[src/rtl/mod16_issue_ctrl.sv]
// mod16_issue_ctrl
// Issue/capture sequencer in front of the registered 16-bit modulo unit.
// A request is accepted over req_valid/req_ready, its operands are latched
// and held on mod_num/mod_imp while the modulo unit computes. The remainder
// is then captured and returned over rsp_valid/rsp_ready with a
// divide-by-zero flag.
//
// Ports
//   clk         clock, rising edge
//   rst         synchronous reset, active low
//   req_valid   request present
//   req_ready   sequencer idle and able to accept
//   req_num     dividend
//   req_den     divisor
//   mod_num     dividend held on the modulo unit input
//   mod_imp     divisor held on the modulo unit input
//   mod_result  remainder from the modulo unit
//   rsp_valid   response present
//   rsp_ready   consumer accepts the response
//   rsp_result  captured remainder (0 on divide by zero)
//   rsp_dz      divisor was zero
//   busy        sequencer not idle
module mod16_issue_ctrl #(
    parameter int LATENCY = 1
) (
    input  logic        clk,
    input  logic        rst,
    input  logic        req_valid,
    output logic        req_ready,
    input  logic [15:0] req_num,
    input  logic [15:0] req_den,
    output logic [15:0] mod_num,
    output logic [15:0] mod_imp,
    input  logic [15:0] mod_result,
    output logic        rsp_valid,
    input  logic        rsp_ready,
    output logic [15:0] rsp_result,
    output logic        rsp_dz,
    output logic        busy
);

    typedef enum logic [1:0] {
        IDLE = 2'd0,
        WAIT = 2'd1,
        RESP = 2'd2
    } state_t;

    localparam logic [3:0] LAT = 4'(LATENCY);

    state_t      state_q;
    logic [3:0]  cnt_q;
    logic [15:0] num_q;
    logic [15:0] den_q;
    logic [15:0] res_q;
    logic        dz_q;

    always_ff @(posedge clk) begin
        if (!rst) begin
            state_q <= IDLE;
            cnt_q   <= '0;
            num_q   <= '0;
            den_q   <= '0;
            res_q   <= '0;
            dz_q    <= 1'b0;
        end else begin
            case (state_q)
                IDLE: begin
                    if (req_valid) begin
                        num_q   <= req_num;
                        den_q   <= req_den;
                        cnt_q   <= '0;
                        state_q <= WAIT;
                    end
                end
                WAIT: begin
                    // A zero divisor resolves one edge after accept without
                    // ever sampling the modulo unit.
                    if (den_q == 16'd0) begin
                        res_q   <= '0;
                        dz_q    <= 1'b1;
                        state_q <= RESP;
                    end else if (cnt_q == LAT) begin
                        res_q   <= mod_result;
                        dz_q    <= 1'b0;
                        state_q <= RESP;
                    end else begin
                        cnt_q <= cnt_q + 4'd1;
                    end
                end
                RESP: begin
                    if (rsp_ready) state_q <= IDLE;
                end
                default: state_q <= IDLE;
            endcase
        end
    end

    // All handshake outputs are pure decodes of the state register.
    assign req_ready  = (state_q == IDLE);
    assign rsp_valid  = (state_q == RESP);
    assign busy       = (state_q != IDLE);
    assign mod_num    = num_q;
    assign mod_imp    = den_q;
    assign rsp_result = res_q;
    assign rsp_dz     = dz_q;

endmodule

[config.mk]
export PLATFORM = asap7
export DESIGN_NAME = mod16_issue_ctrl
export DESIGN_NICKNAME = d
export VERILOG_FILES = /design/src/rtl/mod16_issue_ctrl.sv
export SDC_FILE = /design/constraint.sdc
export NUM_CORES = 1
export LEC_CHECK = 0
export BUFFER_PORTS_ARGS = -buffer_cell BUFx2_ASAP7_75t_R
export CAP_MARGIN = 40
export CELL_PAD_IN_SITES_DETAIL_PLACEMENT = 1
export CELL_PAD_IN_SITES_GLOBAL_PLACEMENT = 1
export CORE_UTILIZATION = 39
export CORNER = WC
export CTS_CLUSTER_DIAMETER = 30
export DETAILED_ROUTE_END_ITERATION = 10
export PLACE_DENSITY = 0.91
export RECOVER_POWER = 100
export REMOVE_ABC_BUFFERS = 1
export SLEW_MARGIN = 30
export SYNTH_ARGS = -nofsm -noshare
export SYNTH_HDL_FRONTEND = slang
export SYNTH_SLANG_ARGS = --single-unit
export TNS_END_PERCENT = 10
[constraint.sdc]
# times in ps, capacitances in fF
create_clock -name clk -period 420 [get_ports clk]
set_input_delay 84 -clock clk [delete_from_list [all_inputs] [get_ports clk]]
set_output_delay 84 -clock clk [all_outputs]
set_load 1 [all_outputs]
### Word level (Yosys, flattened, before mapping)

Index checks and enable logic that the tools add are counted.

* register bits after elaboration: 55
* input bits: 52
* output and inout port bits: 52
* logic and storage cells: 37

* eq/ne operators: 8
* multiplexer cells: 13
* reduce and logical (&&, ||, !) cells: 9
* add/subtract/negate cells: 1

Operators with widths (count)
* 16-bit 2-to-1 mux: 2
* 16-bit zero test: 1
* 4-bit 2-to-1 mux: 3
* 2-bit 2-to-1 mux: 4
* 4-bit case mux with 2 select lines: 1
* 2-bit != test, second input constant: 3
* 2-bit case mux with 3 select lines: 1
* 2-bit nonzero test: 3
* 4-bit by 1-bit adder with 4-bit output, second input constant: 1
* 4-bit by 1-bit == test with 1-bit output, second input constant: 1
* 2-bit AND reduction: 2
* 4-bit AND reduction: 1
* 3-bit != test, second input constant: 1
* 3-bit AND reduction: 1
* 2-bit by 1-bit == test with 1-bit output, second input constant: 1
* 2-bit == test, second input constant: 1
* 2-bit zero test: 1
* 1-bit 2-to-1 mux: 2
* 2-bit by 1-bit != test with 1-bit output, second input constant: 1

### Logic depth before layout (Yosys ltp)

* depth after elaboration: 4
* gate-level depth with buffers: 7
* depth with buffers taken out: 4

### Least setup slack after synthesis

No wires, ideal clock.

* path kind: flip-flop to flip-flop
* start point: reg cnt_q[1]
* end point: reg res_q[5] (netlist: rsp_result[5])
* path buffers: 1
* slack: 53.5 ps
* stages on the path, launching flop included: 6
* data required time: 390.0 ps
* setup time: 30.0 ps
* data arrival time: 336.5 ps
* clock period less this slack: 366.5 ps
* cell sequence: DFFHQNx1 INVx3 OR4x1 BUFx6f OR5x1 OAI21x1

* cells in the longest elaborated chain, start to end: 3

RTL lines
* start: declaration: RTL line 51 `logic [3:0] cnt_q;`
* start signal: assignment: RTL line 87 `cnt_q <= cnt_q + 4'd1;`
* 4-bit by 1-bit == test with 1-bit output: RTL line 82 `end else if (cnt_q == LAT) begin`
* 2-bit nonzero test (no source line)
* 2-bit AND reduction (no source line)
* end signal: assignment: RTL line 83 `res_q <= mod_result;`
* end: declaration: RTL line 54 `logic [15:0] res_q;`

No other way between the ends.
A chain may end at the register's enable or synchronous reset.

### Final worst setup path

* start point: reg den_q[1] (netlist: mod_imp[1])
* end point: reg res_q[5] (netlist: rsp_result[5])

* cells in the longest elaborated chain, start to end: 3
* elaborated cells between the ends (all ways): 4
* classes of those cells: mux: 1; reduce/logical: 3

RTL lines
* start: declaration: RTL line 53 `logic [15:0] den_q;`
* start signal: assignment: RTL line 70 `den_q <= req_den;`
* 16-bit zero test *: RTL line 78 `if (den_q == 16'd0) begin`
* 2-bit nonzero test (no source line)
* 2-bit AND reduction (no source line)

Mark *: on every way between the ends. The rest lies on a longest branch, timed or not.

==> impl_metrics.tcl <==
set metrics [dict create \
    status "finished clean" \
    rsz0062_at_grt "no" \
    grt_pass1_vias 3008 \
    wl_m4_um 89 \
    dr.pass1.iters 2 \
    synth_warnings 1 \
    reg2reg_depth 4 \
    diodes 0 \
    regArea_um2 16.0 \
    tightest_slew_ps 198 \
    required_ps 509 \
    preCtsSetupSlack_ps 27.8 \
    finalNonFillerCells 477 \
    utilization_pct 46.6 \
    ys_types 32 \
    clk_latency_ps 89 \
    cts_buffer_depth 2 \
    grt_pass1_wl_mm 1.38 \
    wl_m3_um 388 \
    pin_count 104 \
    row_count 37 \
    initial_core_util_pct 39.7 \
    numCtsBuffers 5 \
    setup_tns_ps 0 \
    worst_path_dominant_cell_family "simple AND/OR/NAND/NOR gates" \
    cp.arrival_ps 495 \
    gp_congestion 0.532 \
    drt_wl_total_um 863 \
    slowest_delay_ps 120 \
    synth_top_area_cell "DFFHQNx1" \
    path_common_cell "AND4x1" \
    hold_end "state_q[1]$_SDFFE_PN0P_" \
    cp_slowest_cell "OA21x2" \
    syn_inst 338 \
    antenna_left 0 \
    drtIter0Drc 86 \
    grt_overflow 0 \
    fill_cells 720 \
    crit_type "reg2reg" \
    place_inst 468 \
    core_area_um2 101 \
    synth-async-reset-ratio_pct 0 \
    routed-via-count 2973 \
    synthTopCellsByArea "DFFHQNx1, OA211x2, BUFx2" \
    io_buffers 103 \
    synth_top_area_share_pct 40.1 \
    m2_length_um 344 \
    min_path_type "in2reg" \
    synth_most_common_cell "INVx1" \
    timing.rr.end "rsp_result[5]$_SDFFE_PN0P_" \
    fin_crit_sh_pct 96.6 \
    critPathBufInv 0 \
    fin_skew_ps 9.85 \
    synth-seq-cells 55 \
    avgSynthCellArea_um2 0.118 \
    clockRootBuffer "BUFx2" \
    ys_seq_area_share_pct 40.1 \
    setup_ws_ps 14.3 \
    cp-start-kind "flop" \
    ff2ff_setup_slack_ps 14 \
    worstHoldPathCells 3 \
    synth_area_um2 40.0 \
    remaining_drc_errors 0 \
    vdd_drop_max_mv 2.16 \
    cts_tree "built" \
    cp_num_cells 4 \
    die_area_um2 147 \
    crit_fanout 16 \
    p_per_area_nw_per_um2 5930 \
    multi_input_area_um2 16.2 \
    setup_viol 0 \
    clkTransAtPathRegs_ps 78 \
    drt-wirelength-per-cell_um 1.81 \
    area_delta_synth_final_pct 17.3 \
    final_nets 454 \
    relSlewSlack_pct 38.3 \
    fin_crit_ps 406 \
    gr-usage-all-layers_pct 7.09 \
    grt_max_degree 56 \
    reg2reg_from "mod_imp[1]$_SDFFE_PN0P_" \
    htreeDepth 2 \
    die_y_um 12.1 \
    dp_hpwl_um 663 \
    yosys-top-cells-count "INVx1, DFFHQNx1, BUFx2, OA211x2, OR2x2" \
    p_leak_uw 0.596 \
    via_per_inst 6.23 \
    max_freq_ghz 2.47 \
    maxSlewViolCount 0 \
    crit_chain "AND4x1 -> AND4x1 -> OA21x2 -> OAI21x1" \
    worst_setup_path_end_kind "flop" \
    maxCapViolCount 0 \
    synth_top_flop_cell "DFFHQNx1" \
    fp.dieW_um 12.1 \
    hold_violations 0 \
    numClockSinks 55 \
    hp-start "rsp_ready" \
    final_layout_size_suffix_gt1_share_pct 51.6 \
]
[worst reg2reg max path: stages, from the launching register on]
cell      delay [ps]
DFFHQNx1          98
AND4x1            50
AND4x1           105
OA21x2           122
OAI21x1           31
[cell type report]
cell class	instances	area share (%)
Clock inverter	2	0.310
Sequential cell	55	34.2
Timing Repair Buffer	112	17.7
Inverter	74	6.99
Multi-Input combinational cell	154	34.6
Tap cell	74	4.59
Clock buffer	6	1.71
[logic make-up (layout without fill, tap and decap cells)]
| family | Yosys count | after routing | share of synthesized area, % |
|---|---|---|---|
| buffers and inverters | 129 | 194 | 19.4 |
| and+or+nand+nor | 92 | 92 | 22.3 |
| AOI/OAI and AO/OA | 62 | 62 | 18.3 |
| DFF | 55 | 55 | 40.1 |
[timing repair]
item	CTS	global route
hold buffers	0	0
setup buffers	0	1
endpoints found under the setup margin	0	1
gates resized for setup	0	0
[metal layers]
metal  vias up  track usage (%)  part of all wire [%]
M6           0                0                     0
M1        1188                -                     -
M7           -                0                     0
M5           0             2.36                   4.8
M4          50             2.90                    10
M3         188             13.6                    45
M2        1547             15.9                    40
[metrics by stage]
| stage | power (uW) | cell area (um^2) | hold WS (ps) |
|---|---|---|---|
| after floorplan | 188 | 35.5 | 93.8 |
| after global placement | 213 | 45.9 | 101 |
| after detailed placement | 214 | 45.9 | 101 |
| after CTS | 280 | 46.9 | 16.4 |
| after global routing | 288 | 47.0 | 12.9 |
| final | 278 | 47.0 | 18.3 |
[report_power, final]
group	internal, uW	switching (uW)	total (uW)
Combinational	38.0	31.6	70.0
Clock	30.3	39.2	69.5
Sequential	134	4.18	139
[sequential cells by signal, indices dropped and copies added, names as in the netlist]
| register | flops |
|---|---|
| state_q | 2 |
| mod_num | 16 |
| mod_imp | 16 |
| rsp_dz | 1 |
| cnt_q | 4 |
| rsp_result | 16 |
[worst max path at each step]
stage                                 start                           to  slack [ps]
floorplan           state_q[0]$_SDFFE_PN0P_        cnt_q[0]$_SDFFE_PN0P_           5
global placement    mod_imp[8]$_SDFFE_PN0P_   rsp_result[3]$_SDFFE_PN0P_          38
detailed placement  mod_imp[1]$_SDFFE_PN0P_  rsp_result[15]$_SDFFE_PN0P_          28
CTS                 state_q[1]$_SDFFE_PN0P_                    rsp_valid          11
global route        mod_imp[8]$_SDFFE_PN0P_  rsp_result[13]$_SDFFE_PN0P_         0.3
finish              mod_imp[1]$_SDFFE_PN0P_   rsp_result[5]$_SDFFE_PN0P_          14
[layout by cell type, fill, tap and decap left out, drive strengths merged, types with 2 or more instances in the layout]
| master | count |
|---|---|
| AO21 | 2 |
| AO32 | 2 |
| NOR2 | 2 |
| AOI21 | 2 |
| AND3 | 2 |
| AND2 | 6 |
| AND4 | 6 |
| OA211 | 34 |
| BUF | 118 |
| OR5 | 17 |
| NAND2 | 20 |
| DFFHQN | 55 |
| OAI21 | 17 |
| OR4 | 3 |
| OR2 | 34 |
| OA21 | 2 |
| INV | 76 |
(Power assumes the default switching activity.)
